## config.mk

```make
export PLATFORM = ihp-sg13g2
export DESIGN_NAME = sys_debug_ctrl_flat
export DESIGN_NICKNAME = d
export VERILOG_FILES = /design/src/rtl/sys_debug_ctrl_if.sv /design/src/rtl/sys_debug_ctrl.sv /design/src/flat_wrapper.sv
export SDC_FILE = /design/constraint.sdc
export NUM_CORES = 1
export LEC_CHECK = 0
export CORE_ASPECT_RATIO = 1.1
export CORE_MARGIN = 20
export CORE_UTILIZATION = 53
export DETAILED_ROUTE_END_ITERATION = 12
export DONT_BUFFER_PORTS = 1
export MAX_ROUTING_LAYER = Metal4
export PLACE_DENSITY = 0.76
export SLEW_MARGIN = 30
export SYNTH_ARGS = -nofsm -noshare
export SYNTH_HDL_FRONTEND = slang
export SYNTH_SLANG_ARGS = --single-unit
```

## constraint.sdc

```tcl
create_clock -name SYS_clk -period 1.3 [get_ports SYS_clk]
set_input_delay 0.13 -clock SYS_clk [delete_from_list [all_inputs] [get_ports SYS_clk]]
set_output_delay 0.13 -clock SYS_clk [all_outputs]
set_load 0.03 [all_outputs]
```

## src/rtl/sys_debug_ctrl_if.sv

```systemverilog
// Board-side control bundle between the debug front end and the panel/CPU side.
// master = board/panel side driving raw controls, slave = the debug controller.
interface sys_debug_ctrl_if;
    logic       btn_step;
    logic       btn_sel;
    logic       btn_load;
    logic       sw_run;
    logic [7:0] sw_pc;
    logic       step_en;
    logic       SYS_load;
    logic [7:0] SYS_pc_val;
    logic [7:0] SYS_output_sel;
    logic       run_active;

    modport master (
        output btn_step, btn_sel, btn_load, sw_run, sw_pc,
        input  step_en, SYS_load, SYS_pc_val, SYS_output_sel, run_active
    );

    modport slave (
        input  btn_step, btn_sel, btn_load, sw_run, sw_pc,
        output step_en, SYS_load, SYS_pc_val, SYS_output_sel, run_active
    );
endinterface

```

## src/rtl/sys_debug_ctrl.sv

```systemverilog
// Debug front end for the single-cycle CPU: conditions the panel buttons and
// generates step / PC-load / view-select controls in manual or free-run mode.
module sys_debug_ctrl #(
    parameter int DEBOUNCE_CYCLES = 16,
    parameter int RUN_DIV         = 8,
    parameter int SEL_MAX         = 7
) (
    input logic             SYS_clk,
    input logic             SYS_reset,
    sys_debug_ctrl_if.slave dbg
);
    localparam int NUM_IN   = 4;
    localparam int IDX_STEP = 0;
    localparam int IDX_SEL  = 1;
    localparam int IDX_LOAD = 2;
    localparam int IDX_RUN  = 3;
    localparam int CNT_W    = $clog2(DEBOUNCE_CYCLES) + 1;
    localparam int PRE_W    = $clog2(RUN_DIV);

    localparam logic [CNT_W-1:0] CNT_LAST = CNT_W'(DEBOUNCE_CYCLES - 1);
    localparam logic [PRE_W-1:0] PRE_LAST = PRE_W'(RUN_DIV - 1);
    localparam logic [7:0]       SEL_LAST = 8'(SEL_MAX);

    typedef enum logic [1:0] {ST_MANUAL, ST_LOAD, ST_RUN} state_t;

    logic [NUM_IN-1:0] raw, sync1, sync2, stable, stable_q, press;
    logic [CNT_W-1:0]  db_cnt [NUM_IN];
    logic              run_lvl;

    state_t            state, next_state;
    logic [PRE_W-1:0]  presc, presc_d;
    logic              step_en_d, load_d;

    logic              step_en_q, load_q, run_active_q;
    logic [7:0]        pc_val_q, sel_q;

    assign raw = {dbg.sw_run, dbg.btn_load, dbg.btn_sel, dbg.btn_step};

    // Two-flop synchronizer followed by a per-input stability counter.
    always_ff @(posedge SYS_clk or posedge SYS_reset) begin
        if (SYS_reset) begin
            sync1    <= '0;
            sync2    <= '0;
            stable   <= '0;
            stable_q <= '0;
            for (int i = 0; i < NUM_IN; i++) db_cnt[i] <= '0;
        end else begin
            // NOTE: non-blocking assignments keep sync1->sync2 a true two-stage pipeline.
            sync1    <= raw;
            sync2    <= sync1;
            stable_q <= stable;
            for (int i = 0; i < NUM_IN; i++) begin
                if (sync2[i] == stable[i]) begin
                    db_cnt[i] <= '0;
                end else if (db_cnt[i] == CNT_LAST) begin
                    stable[i] <= sync2[i];
                    db_cnt[i] <= '0;
                end else begin
                    db_cnt[i] <= db_cnt[i] + 1'b1;
                end
            end
        end
    end

    assign press   = stable & ~stable_q;
    assign run_lvl = stable[IDX_RUN];

    always_ff @(posedge SYS_clk or posedge SYS_reset) begin
        if (SYS_reset) state <= ST_MANUAL;
        else           state <= next_state;
    end

    always_comb begin
        // NOTE: default first so every path assigns next_state and no latch is inferred.
        next_state = state;
        case (state)
            ST_MANUAL: begin
                if (run_lvl)               next_state = ST_RUN;
                else if (press[IDX_LOAD])  next_state = ST_LOAD;
            end
            ST_LOAD:                       next_state = ST_MANUAL;
            ST_RUN: begin
                if (!run_lvl)              next_state = ST_MANUAL;
            end
            default:                       next_state = ST_MANUAL;
        endcase
    end

    // Next-cycle pulse values; run > load > step, losers are simply dropped.
    always_comb begin
        step_en_d = 1'b0;
        load_d    = 1'b0;
        presc_d   = '0;
        case (state)
            ST_MANUAL: begin
                load_d    = !run_lvl && press[IDX_LOAD];
                step_en_d = !run_lvl && !press[IDX_LOAD] && press[IDX_STEP];
            end
            ST_RUN: begin
                if (run_lvl) begin
                    step_en_d = (presc == PRE_LAST);
                    presc_d   = (presc == PRE_LAST) ? '0 : presc + 1'b1;
                end
            end
            default: ;
        endcase
    end

    always_ff @(posedge SYS_clk or posedge SYS_reset) begin
        if (SYS_reset) begin
            presc        <= '0;
            step_en_q    <= 1'b0;
            load_q       <= 1'b0;
            run_active_q <= 1'b0;
            pc_val_q     <= '0;
            sel_q        <= '0;
        end else begin
            presc        <= presc_d;
            step_en_q    <= step_en_d;
            load_q       <= load_d;
            run_active_q <= (next_state == ST_RUN);
            if (load_d) pc_val_q <= dbg.sw_pc;
            // View selector advances on its own, whatever the FSM is doing.
            if (press[IDX_SEL]) sel_q <= (sel_q == SEL_LAST) ? 8'd0 : sel_q + 8'd1;
        end
    end

    assign dbg.step_en        = step_en_q;
    assign dbg.SYS_load       = load_q;
    assign dbg.SYS_pc_val     = pc_val_q;
    assign dbg.SYS_output_sel = sel_q;
    assign dbg.run_active     = run_active_q;
endmodule

```

## src/flat_wrapper.sv

```systemverilog
// flat-port wrapper written by rule: the top's interface ports become plain ports
module sys_debug_ctrl_flat 
#(
    parameter int DEBOUNCE_CYCLES = 16,
    parameter int RUN_DIV         = 8,
    parameter int SEL_MAX         = 7
)
  (SYS_clk, SYS_reset, dbg_btn_step, dbg_btn_sel, dbg_btn_load, dbg_sw_run, dbg_sw_pc, dbg_step_en, dbg_SYS_load, dbg_SYS_pc_val, dbg_SYS_output_sel, dbg_run_active);
  sys_debug_ctrl_if dbg_i ();
  input logic SYS_clk;
  input logic SYS_reset;
  input wire logic [$bits(dbg_i.btn_step)-1:0] dbg_btn_step;
  input wire logic [$bits(dbg_i.btn_sel)-1:0] dbg_btn_sel;
  input wire logic [$bits(dbg_i.btn_load)-1:0] dbg_btn_load;
  input wire logic [$bits(dbg_i.sw_run)-1:0] dbg_sw_run;
  input wire logic [$bits(dbg_i.sw_pc)-1:0] dbg_sw_pc;
  output wire logic [$bits(dbg_i.step_en)-1:0] dbg_step_en;
  output wire logic [$bits(dbg_i.SYS_load)-1:0] dbg_SYS_load;
  output wire logic [$bits(dbg_i.SYS_pc_val)-1:0] dbg_SYS_pc_val;
  output wire logic [$bits(dbg_i.SYS_output_sel)-1:0] dbg_SYS_output_sel;
  output wire logic [$bits(dbg_i.run_active)-1:0] dbg_run_active;
  assign dbg_i.btn_step = dbg_btn_step;
  assign dbg_i.btn_sel = dbg_btn_sel;
  assign dbg_i.btn_load = dbg_btn_load;
  assign dbg_i.sw_run = dbg_sw_run;
  assign dbg_i.sw_pc = dbg_sw_pc;
  assign dbg_step_en = dbg_i.step_en;
  assign dbg_SYS_load = dbg_i.SYS_load;
  assign dbg_SYS_pc_val = dbg_i.SYS_pc_val;
  assign dbg_SYS_output_sel = dbg_i.SYS_output_sel;
  assign dbg_run_active = dbg_i.run_active;
  sys_debug_ctrl #(.DEBOUNCE_CYCLES(DEBOUNCE_CYCLES), .RUN_DIV(RUN_DIV), .SEL_MAX(SEL_MAX)) u_core (.SYS_clk(SYS_clk), .SYS_reset(SYS_reset), .dbg(dbg_i));
endmodule
```

==> results of run 1 <==
state kept, by name (all words and copies together), names as in the netlist:
register,cells
u_core.db_cnt,20
u_core.sync1,4
u_core.dbg.SYS_output_sel,8
u_core.dbg.step_en,1
u_core.sync2,4
u_core.stable,4
u_core.state,1
u_core.dbg.SYS_pc_val,8
u_core.dbg.run_active,1
u_core.presc,3
u_core.stable_q,3
per-layer routing:
layer / vias to the layer above / share of wire / global-route usage / wire length [um]
Metal5: - / 0 / - / 0
Metal3: 17 / 0.37 / 0.07691 / 2250
Metal2: 618 / 0.62 / 0.1622 / 3789
Metal4: 0 / 0.0087 / 0 / 53
Metal1: 694 / - / - / -
cell type report:
class / count / area [sq um]
multi-input cells: 103 / 1179
flip-flops and latches: 57 / 2792
repair buffers: 27 / 313.9
clock buffers: 17 / 391.9
inverters: 5 / 29.03
clock inverters: 7 / 38.10
fillers: 304 / 2433
per-stage QoR:
| stage | worst slack (ns) | instance area [sq um] | std cells |
|---|---|---|---|
| 2_1_floorplan | 0.3653 | 4015 | 166 |
| 3_3_place_gp | 0.3992 | 4102 | 179 |
| 3_5_place_dp | 0.3407 | 4102 | 179 |
| 4_1_cts | 0.3191 | 4745 | 216 |
| 5_1_grt | 0.2524 | 4745 | 216 |
| 6_report | 0.3126 | 4745 | 216 |
what timing repair did:
item                                    CTS  global route
hold endpoints to repair                 13             0
endpoints found under the setup margin    0             0
hold buffers                             13             0
synthesized netlist by cell type, types with 2 or more instances:
cell | n | area (sq um)
mux2_1 | 13 | 235.9
nor2_1 | 26 | 188.7
and2_1 | 6 | 54.43
inv_1 | 5 | 27.22
nand4_1 | 7 | 76.20
nor4_2 | 2 | 43.55
dfrbpq_1 | 57 | 2792
xor2_1 | 12 | 174.2
nand3_1 | 6 | 54.43
xnor2_1 | 13 | 188.7
nor2b_1 | 6 | 54.43
nand2_1 | 6 | 43.55
logic make-up after synthesis:
group                  after synthesis
AO/OA/AOI/OAI                        1
XOR/XNOR                            25
buffers and inverters                6
flip-flops                          57
multiplexers                        13
AND/OR/NAND/NOR                     64
how the worst max path moves through the flow:
| stage | startpoint | to | slack (ns) | cells past startpoint |
|---|---|---|---|---|
| floorplan | u_core.dbg.SYS_output_sel[0] | u_core.dbg.SYS_output_sel[7] | 0.37 | 3 |
| global placement | u_core.stable[2] | u_core.dbg.SYS_pc_val[7] | 0.40 | 4 |
| detailed placement | u_core.dbg.SYS_output_sel[0] | u_core.dbg.SYS_output_sel[4] | 0.34 | 4 |
| CTS | u_core.dbg.SYS_output_sel[0] | u_core.dbg.SYS_output_sel[4] | 0.32 | 4 |
| global route | u_core.stable[2] | u_core.dbg.SYS_pc_val[2] | 0.25 | 4 |
| finish | u_core.dbg.SYS_output_sel[0] | u_core.dbg.SYS_output_sel[4] | 0.31 | 4 |
worst reg2reg max path: cells and delay by family (launching register included):
kind	cells	stage delay (ns)
XOR/XNOR	1	0.15
AND/OR/NAND/NOR	2	0.34
buffers and inverters	1	0.19
flip-flops	1	0.18
power breakdown:
group          internal [mW]  total (mW)  switching [mW]
clock                  0.939        1.43           0.494
combinational         0.0484      0.0937          0.0452
sequential              2.42        2.46          0.0436
total                   3.40        3.99           0.583
==> impl_results.md, run 1 <==
- Die span in y: 131.3 um
- Core area: 7178 sq um
- Final WL: 6.092 mm
- Max-fanout violation count: 1
- WP buf/inv: 1
- Setup TNS: 0 ns
- P_leak: 189.5 nW
- GRT overflow: 0
- Max-Cap Viols: 0
- Netlist cell types: 19
- Final Slew Violations: 0
- Placer Congestion: 0.6370
- Crit path largest cell delay: 0.19 ns
- Commonest non-fill, non-tap cell in the layout: dfrbpq_1
- Crit end category: register
- Mapped cell area: 4013 sq um
- Router iterations before antenna repair: 4
- RSZ-0062 raised after global routing: no
- Syn Nets: 180
- Routed len/inst: 28.20 um
- Die area: 16140 sq um
- Flop2flop setup slack: 0.31 ns
- Initial antenna violation count: 0
- #FFs+latches synth: 57
- CTS Buf Count: 17
- Post-layout util: 0.6610
- Layout area overhead: 18.22%
- Post-synthesis simple-gate area fraction: 0.1424
- Die Span X: 123.0 um
- Number of global-route vias before repair: 1401
- Sequential area share after synthesis: 0.6958
- Post-synthesis mux area share: 0.05877
- CTS tree: built
- Syn Inst Count: 166
- Failing checks: fanout limit
- Reg-to-Reg Start: u_core.dbg.SYS_output_sel[0]
- Slew at the pin closest to its max-slew limit: 0.2681 ns
- Largest net degree at the start of global routing: 17
- CP Data Required Time: 1.49 ns
- Fin Hold WS: 0.1955 ns
- Detail Route Antenna Nets: 0
- Most frequent cells in the layout: dfrbpq_1, nor2_1, buf_8
- H-tree depth: 4
- Hpwl dp: 4.280 mm
- Via count: 1329
- All-Layer GR Usage: 0.07941
- Capture point of the worst reg-to-reg path: u_core.dbg.SYS_output_sel[4]
- Vias/cell: 6.153
- Share of layout cells above drive strength 1: 0.09259
- Iter 0 DRT Violations: 122
- Slew headroom: 0.8931
- Final period util: 0.7595
- Max Root-Sink Buffers: 2
- Setup CP Type: reg2reg
- Final setup vio count: 0
- Port Buffers: 0
- Compound-gate portion of the synthesized area: 0.002260
- Ys flop type: dfrbpq_1
- N_taps: 0
- Number of clock sinks: 57
- Root Buffer: buf_4
- Final Hold Fails: 0
- Skew final: 0.002814 ns
- Hold Crit Start: u_core.sync1[1]
- Total power draw: 3.987 mW
- Resized cells post-CTS: 0
- Clock Pin Slew Worst Setup and Hold Paths: 0.03 ns
- Pwr/cell area: 840.3 nW/um^2
- Worst skew pair latency: 0.32 ns
- Antenna cells: 0
- Worst Path Max Fanout: 3
- Cell at the slowest stage of the critical path: buf_1
- Worst setup SP type: register
- Xor/xnor share of the synthesized area: 0.09042
- Mean area per synthesized cell: 24.18 sq um
- DRC: 0
- Synthesis Warnings: 1
- Min-Delay Path Depth: 0
- CP delay by family, top: simple AND/OR/NAND/NOR gates
- # rows: 23
- Initial Util: 0.5592
- Largest family of logic cells by synthesized area: simple AND/OR/NAND/NOR gates
- NumNets Final: 225
- Critical path data arrival time: 1.18 ns
- Status: complete, but fails checks
- Peak supply drop: 4609 uV
- Min Clock Period, post-route: 0.9874 ns
- R2r worst-path depth: 4
- Hold crit path type: reg2reg
- Worst Hold Endpoint: u_core.sync2[1]
- CP cell instances: buf_1, and2_1, nand4_1, xnor2_1
- First-pass GRT wire length: 9.741 mm
- Max Clk Rate: 1013 MHz
- I/O pins: 33
- Setup Fix Bufs, Post-CTS: 0
Power figures use the tool's default switching activity.
==> inputs of run 2 (changes only) <==
clock period = 0.8 ns   (was 1.3 ns; I/O delays follow)
==> run 2 against run 1 <==
Against the previous run:
- the run ends with fanout limit, setup timing unresolved
- worst hold slack got worse by 0.050 ns
- critical endpoint is now u_core.dbg.SYS_pc_val[0]
- global-route usage decreased by 0.25 points
- via count increased by 4.4%
==> impl_results.md, run 2 (synthesis results as in run 1) <==
- GRT overflow: 0 (unchanged)
- N_taps: 0 (unchanged)
- Router iterations before antenna repair: 4 (unchanged)
- Antenna cells: 0 (unchanged)
- R2r worst-path depth: 4 (unchanged)
- Largest net degree at the start of global routing: 17 (unchanged)
- CTS Buf Count: 17 (unchanged)
- Critical path data arrival time: 1.02 ns (was 1.18 ns)
- Vias/cell: 5.461 (was 6.153)
- Iter 0 DRT Violations: 44 (was 122)
- Top reg by flops: u_core.db_cnt (unchanged)
- Final Slew Violations: 0 (unchanged)
- Initial Util: 0.5592 (unchanged)
- Via count: 1387 (was 1329)
- Hold crit path type: in2reg (was reg2reg)
- Hold Crit Start: dbg_btn_sel (was u_core.sync1[1])
- Commonest non-fill, non-tap cell in the layout: dfrbpq_1 (unchanged)
- Die area: 16140 sq um (unchanged)
- CP Data Required Time: 1.00 ns (was 1.49 ns)
- Metal2 Wirelength: 3.450 mm (was 3.789 mm)
- Share of layout cells above drive strength 1: 0.1969 (was 0.09259)
- Status: complete, but fails checks (unchanged)
- Slew headroom: 0.9029 (was 0.8931)
- Skew final: 0.004031 ns (was 0.002814 ns)
- Peak supply drop: 7683 uV (was 4609 uV)
- Max Clk Rate: 1220 MHz (was 1013 MHz)
- Clock Pin Slew Worst Setup and Hold Paths: 0.03 ns (about the same)
- Final Hold Fails: 0 (unchanged)
- First-pass GRT wire length: 9.496 mm (was 9.741 mm)
- Capture point of the worst reg-to-reg path: u_core.dbg.SYS_pc_val[0] (was u_core.dbg.SYS_output_sel[4])
- CP delay by family, top: simple AND/OR/NAND/NOR gates (unchanged)
- Crit path largest cell delay: 0.20 ns (was 0.19 ns)
- Initial antenna violation count: 0 (unchanged)
- Cell at the slowest stage of the critical path: or4_1 (was buf_1)
- Die Span X: 123.0 um (unchanged)
- NumNets Final: 256 (was 225)
- Reg-to-Reg Start: u_core.stable_q[2] (was u_core.dbg.SYS_output_sel[0])
- DRC: 0 (unchanged)
- Layout area overhead: 27.80% (was 18.22%)
- All-Layer GR Usage: 0.07688 (was 0.07941)
- Port Buffers: 0 (unchanged)
- Largest register FFs: 20 (unchanged)
- Flop2flop setup slack: -0.02 ns (was 0.31 ns)
- Crit end category: register (unchanged)
- P_leak: 171.0 nW (was 189.5 nW)
- Max-Cap Viols: 0 (unchanged)
- Worst skew pair latency: 0.33 ns (was 0.32 ns)
- Max-fanout violation count: 1 (unchanged)
- Routed len/inst: 23.92 um (was 28.20 um)
- Final setup vio count: 8 (was 0)
- Min-Delay Path Depth: 1 (was 0)
- RSZ-0062 raised after global routing: yes (was no)
- Setup WS pre-CTS: -0.007147 ns (was 0.3407 ns)
- I/O pins: 33 (unchanged)
- Metal4 wire len: 63 um (was 53 um)
- Switching power: 0.9802 mW (was 0.5830 mW)
- Slew at the pin closest to its max-slew limit: 0.2436 ns (was 0.2681 ns)
- Min Clock Period, post-route: 0.8200 ns (was 0.9874 ns)
- Number of clock sinks: 57 (unchanged)
- Sw Share: 0.1477 (was 0.1462)
- Final period util: 1.025 (was 0.7595)
- Worst Slack Setup Final: -0.01999 ns (was 0.3126 ns)
- Setup CP Type: reg2reg (unchanged)
- Max Root-Sink Buffers: 2 (unchanged)
- Die span in y: 131.3 um (unchanged)
- Internal Pwr Total: 5.654 mW (was 3.404 mW)
- Detail Route Antenna Nets: 0 (unchanged)
- Worst Path Max Fanout: 8 (was 3)
- Failing checks: fanout limit, setup timing (was fanout limit)
- CTS tree: built (unchanged)
- Logic pwr share: 0.028 (was 0.023)
- Worst setup SP type: register (unchanged)
- Hpwl dp: 4.318 mm (was 4.280 mm)
- Total power draw: 6.634 mW (was 3.987 mW)
- Reg power frac: 0.601 (was 0.617)
- Final WL: 6.076 mm (was 6.092 mm)
- Fin Hold WS: 0.1457 ns (was 0.1955 ns)
- # rows: 23 (unchanged)
- Placer Congestion: 0.6610 (was 0.6370)
- Worst Hold Endpoint: u_core.sync1[1] (was u_core.sync2[1])
- Metal3 wire len: 2.563 mm (was 2.250 mm)
- WP buf/inv: 1 (unchanged)
- Most frequent cells in the layout: dfrbpq_1, buf_1, nor2_1 (was dfrbpq_1, nor2_1, buf_8)
- DP Area: 4287 sq um (was 4102 sq um)
- Number of global-route vias before repair: 1483 (was 1401)
- CP cell instances: nand2b_1, or4_1, buf_8, mux2_1 (was buf_1, and2_1, nand4_1, xnor2_1)
- H-tree depth: 4 (unchanged)
- Pwr/cell area: 1293 nW/um^2 (was 840.3 nW/um^2)
- Clock share of power: 0.370 (was 0.360)
- Core area: 7178 sq um (unchanged)
- Filler cell count: 288 (was 304)
- Design area: 5129 sq um (was 4745 sq um)
- Root Buffer: buf_4 (unchanged)
run 2: cell types whose count changed in the layout (fill, tap and decap cells not counted), moves of 2 or more:
cell / before / now
buf_2: 0 / 10
dfrbpq_2: 0 / 12
buf_8: 16 / 18
buf_4: 1 / 5
dfrbpq_1: 57 / 45
buf_1: 14 / 36
run 2: cell type report:
cell class	instances	area, sq um	area share
clock buffer	24	442.7	0.08631
multi-input combinational	103	1187	0.2313
timing repair buffer	58	618.7	0.1206
sequential	57	2814	0.5486
inverter	5	29.03	0.005660
clock inverter	7	38.10	0.007428
run 2: power by group through the flow:
stage	Combinational, mW	Sequential [mW]	Clock (mW)
final	0.188	3.99	2.46
after floorplan	0.0823	4.02	0
after global placement	0.132	4.01	0
after CTS	0.185	3.98	2.50
after detailed placement	0.146	4.02	0
after global routing	0.205	3.99	2.64
run 2: how the worst max path moves through the flow:
stage | startpoint | to | slack, ns | depth (start not counted)
final | u_core.stable_q[2] | u_core.dbg.SYS_pc_val[0] | -0.02 | 4
after global routing | u_core.stable[2] | u_core.dbg.SYS_pc_val[0] | -0.05 | 4
after CTS | u_core.stable_q[2] | u_core.dbg.SYS_pc_val[4] | -0.01 | 4
after detailed placement | u_core.stable_q[2] | u_core.dbg.SYS_pc_val[1] | -0.007 | 4
after global placement | u_core.stable_q[2] | u_core.dbg.SYS_pc_val[1] | 0.02 | 4
after floorplan | u_core.dbg.SYS_output_sel[0] | u_core.dbg.SYS_output_sel[5] | -0.03 | 3
run 2: metrics by stage:
stage	TNS (ns)	utilization	instances
after floorplan	-0.06460	-	166
after global placement	0	0.5973	198
after detailed placement	-0.007845	0.5973	198
after CTS	-0.07566	0.6967	243
after global routing	-0.4525	0.7146	254
final	-0.04861	0.7146	254
run 2: per-layer routing:
layer,global-route usage,part of all wire
Metal2,0.1435,0.57
Metal5,-,0
Metal4,0.001169,0.010
Metal3,0.08362,0.42
run 2: repair_timing:
action | 4_1_cts | 5_1_grt
hold buffers | 13 | 0
setup buffers | 1 | 11
resized for setup | 3 | 16
pin swaps | 1 | 10
hold endpoints to repair | 13 | 0
endpoints found under the setup margin | 12 | 30
cloned | 0 | 0
run 2: worst register-to-register path, stage by stage, from the launching register on:
cell      delay (ns)
dfrbpq_1        0.17
nand2b_1        0.08
or4_1           0.20
buf_8           0.11
mux2_1          0.14
==> inputs of run 3 (changes only) <==
ABC_AREA = 1   (was not set)
==> run 3 against run 2 <==
Against the previous run:
- the run still ends with fanout limit, setup timing unresolved
- cell count grew 5.5%
- worst setup slack gained 0.018 ns
- combinational power fell by 7%
- synthesized area increased by 0.18%
- power decreased by 0.17%
- largest cell class unchanged
==> impl_results.md, run 3 <==
- Slew at the pin closest to its max-slew limit: 0.1867 ns (was 0.2436 ns)
- Max Clk Rate: 1246 MHz (was 1220 MHz)
- P_leak: 171.8 nW (was 171.0 nW)
- # rows: 23 (unchanged)
- Final WL: 6.611 mm (was 6.076 mm)
- Syn Inst Count: 191 (was 166)
- Mean area per synthesized cell: 21.05 sq um (was 24.18 sq um)
- Max Root-Sink Buffers: 2 (unchanged)
- Initial antenna violation count: 0 (unchanged)
- Largest net degree at the start of global routing: 17 (unchanged)
- Sequential area share after synthesis: 0.6945 (was 0.6958)
- Netlist cell types: 22 (was 19)
- Worst skew pair latency: 0.32 ns (was 0.33 ns)
- Crit end category: register (unchanged)
- Root Buffer: buf_4 (unchanged)
- Hold crit path type: in2reg (unchanged)
- Slew headroom: 0.9256 (was 0.9029)
- #FFs+latches synth: 57 (unchanged)
- NumNets Final: 271 (was 256)
- Commonest non-fill, non-tap cell in the layout: dfrbpq_1 (unchanged)
- Most frequent cells in the layout: dfrbpq_1, inv_1, buf_1 (was dfrbpq_1, buf_1, nor2_1)
- Initial Util: 0.5602 (was 0.5592)
- Synth top area share: 0.6945 (was 0.6958)
- Final Slew Violations: 0 (unchanged)
- Most common cell in the synthesized netlist: dfrbpq_1 (unchanged)
- DP Area: 4246 sq um (was 4287 sq um)
- Failing checks: fanout limit, setup timing (unchanged)
- Logic pwr share: 0.026 (was 0.028)
- Status: complete, but fails checks (unchanged)
- Final Hold Fails: 0 (unchanged)
- Vias/cell: 5.668 (was 5.461)
- Critical path data arrival time: 1.00 ns (was 1.02 ns)
- Flop2flop setup slack: -0.002 ns (was -0.02 ns)
- Post-layout util: 0.7080 (was 0.7146)
- Final setup vio count: 1 (was 8)
- Area of the multi-input gates: 1085 sq um (was 1187 sq um)
- Routed len/inst: 24.67 um (was 23.92 um)
- Worst Path Max Fanout: 4 (was 8)
- Die Span X: 123.0 um (about the same)
- Antenna cells: 0 (unchanged)
- Peak supply drop: 9261 uV (was 7683 uV)
- Worst Slack Setup Final: -0.002471 ns (was -0.01999 ns)
- Internal Pwr Total: 5.616 mW (was 5.654 mW)
- Ys flop type: dfrbpq_1 (unchanged)
- Top reg by flops: u_core.db_cnt (unchanged)
- GRT overflow: 0 (unchanged)
- Skew final: 0.005288 ns (was 0.004031 ns)
- Iter 0 DRT Violations: 70 (was 44)
- Switching power: 1.007 mW (was 0.9802 mW)
- Router iterations before antenna repair: 5 (was 4)
- Pwr/cell area: 1303 nW/um^2 (was 1293 nW/um^2)
- Setup CP Type: reg2reg (unchanged)
- Fin Hold WS: 0.1462 ns (was 0.1457 ns)
- Core area: 7178 sq um (unchanged)
- Post-synth top cells: dfrbpq_1, inv_1, nor2_1 (was dfrbpq_1, nor2_1, mux2_1, xnor2_1, xor2_1)
- CP Data Required Time: 0.99 ns (was 1.00 ns)
- I/O pins: 33 (unchanged)
- FF+latch area: 2807 sq um (was 2814 sq um)
- Die area: 16160 sq um (was 16140 sq um)
- Detail Route Antenna Nets: 0 (unchanged)
- Port Buffers: 0 (unchanged)
- Die span in y: 131.4 um (was 131.3 um)
- Syn Nets: 205 (was 180)
- First-pass GRT wire length: 10.34 mm (was 9.496 mm)
- H-tree depth: 4 (unchanged)
- Largest register FFs: 20 (unchanged)
- Largest area contributor in the netlist: dfrbpq_1 (unchanged)
- CTS Buf Count: 17 (unchanged)
- CTS tree: built (unchanged)
- Total power draw: 6.623 mW (was 6.634 mW)
- N_taps: 0 (unchanged)
- Max-fanout violation count: 1 (unchanged)
- Number of clock sinks: 57 (unchanged)
- Max-Cap Viols: 0 (unchanged)
- Filler cell count: 297 (was 288)
- DRC: 0 (unchanged)
- Worst setup SP type: register (unchanged)
- Share of layout cells above drive strength 1: 0.2612 (was 0.1969)
- Final period util: 1.003 (was 1.025)
- Sw Share: 0.1521 (was 0.1477)
- Number of global-route vias before repair: 1583 (was 1483)
- Via count: 1519 (was 1387)
- Design area: 5082 sq um (was 5129 sq um)
- Reg power frac: 0.600 (was 0.601)
- Mapped cell area: 4021 sq um (was 4013 sq um)
- Clock Pin Slew Worst Setup and Hold Paths: 0.03 ns (about the same)
- Largest cells by area after synthesis: dfrbpq_1, inv_1, mux2_1 (was dfrbpq_1, mux2_1, nor2_1)
- Layout area overhead: 26.40% (was 27.80%)
- Clock share of power: 0.374 (was 0.370)
- All-Layer GR Usage: 0.08169 (was 0.07688)
- Min Clock Period, post-route: 0.8025 ns (was 0.8200 ns)
- RSZ-0062 raised after global routing: yes (unchanged)
- Synthesis Warnings: 1 (unchanged)
- Hpwl dp: 4.541 mm (was 4.318 mm)
- Placer Congestion: 0.6117 (was 0.6610)
-- run 3: area by class of cell --
class | instances | share of cell area
clock buffer | 23 | 0.08568
clock inverter | 7 | 0.007497
inverter | 30 | 0.03570
multi-input combinational | 103 | 0.2135
sequential | 57 | 0.5523
timing repair buffer | 48 | 0.1053
-- run 3: power by group through the flow --
stage               Clock (mW)  Combinational, mW  Sequential [mW]
CTS                       2.49              0.169             3.97
global route              2.64              0.191             3.98
global placement             0              0.118             4.00
finish                    2.48              0.174             3.97
detailed placement           0              0.126             4.00
floorplan                    0             0.0776             4.00
-- run 3: routing by layer --
layer   up-vias  track usage  wire length (um)  share of wire
Metal1      794            -                 -              -
Metal5        -            -                 0              0
Metal2      704       0.1681              4223           0.64
Metal3       21      0.07821              2300           0.35
Metal4        0            0                86          0.013
-- run 3: cell families (layout without fill, tap and decap cells) --
family,after synthesis,count (layout),synth area share
DFF,57,57,0.6945
buffers and inverters,31,108,0.04603
and+or+nand+nor,65,65,0.1462
AOI/OAI and AO/OA,23,23,0.05190
xor gates and xnor gates,7,7,0.02527
muxes,8,8,0.03610
-- run 3: worst max-delay path: stages, from the launching register on --
cell      delay [ns]
dfrbpq_2        0.19
inv_4           0.02
nand2_2         0.06
nor3_2          0.15
buf_1           0.12
o21ai_1         0.06
a21oi_1         0.09
-- run 3: final timing paths --
check                                    from                            to  cells after the start
setup / recovery           u_core.stable_q[1]  u_core.dbg.SYS_output_sel[3]                      6
hold / removal                   dbg_btn_step               u_core.sync1[0]                      1
max in group asynchronous           SYS_reset      u_core.dbg.SYS_pc_val[7]                      4
min in group asynchronous           SYS_reset              u_core.stable[3]                      2
hold reg to reg               u_core.sync1[1]               u_core.sync2[1]                      0
setup reg to reg           u_core.stable_q[1]  u_core.dbg.SYS_output_sel[3]                      6
-- run 3: timing repair --
action | 4_1_cts | 5_1_grt
pin swaps | 2 | 15
hold buffers | 13 | 0
hold endpoints to repair | 13 | 0
resized for setup | 6 | 26
setup endpoints to repair | 5 | 34
setup buffers | 2 | 6
-- run 3: through the flow --
stage          instances  setup TNS (ns)  worst slack, ns
6_report             268       -0.002471        -0.002471
5_1_grt              268         -0.7058         -0.07356
4_1_cts              262               0        0.0004488
3_5_place_dp         217       -0.008055        -0.005503
3_3_place_gp         217               0          0.04925
2_1_floorplan        191               0          0.02064
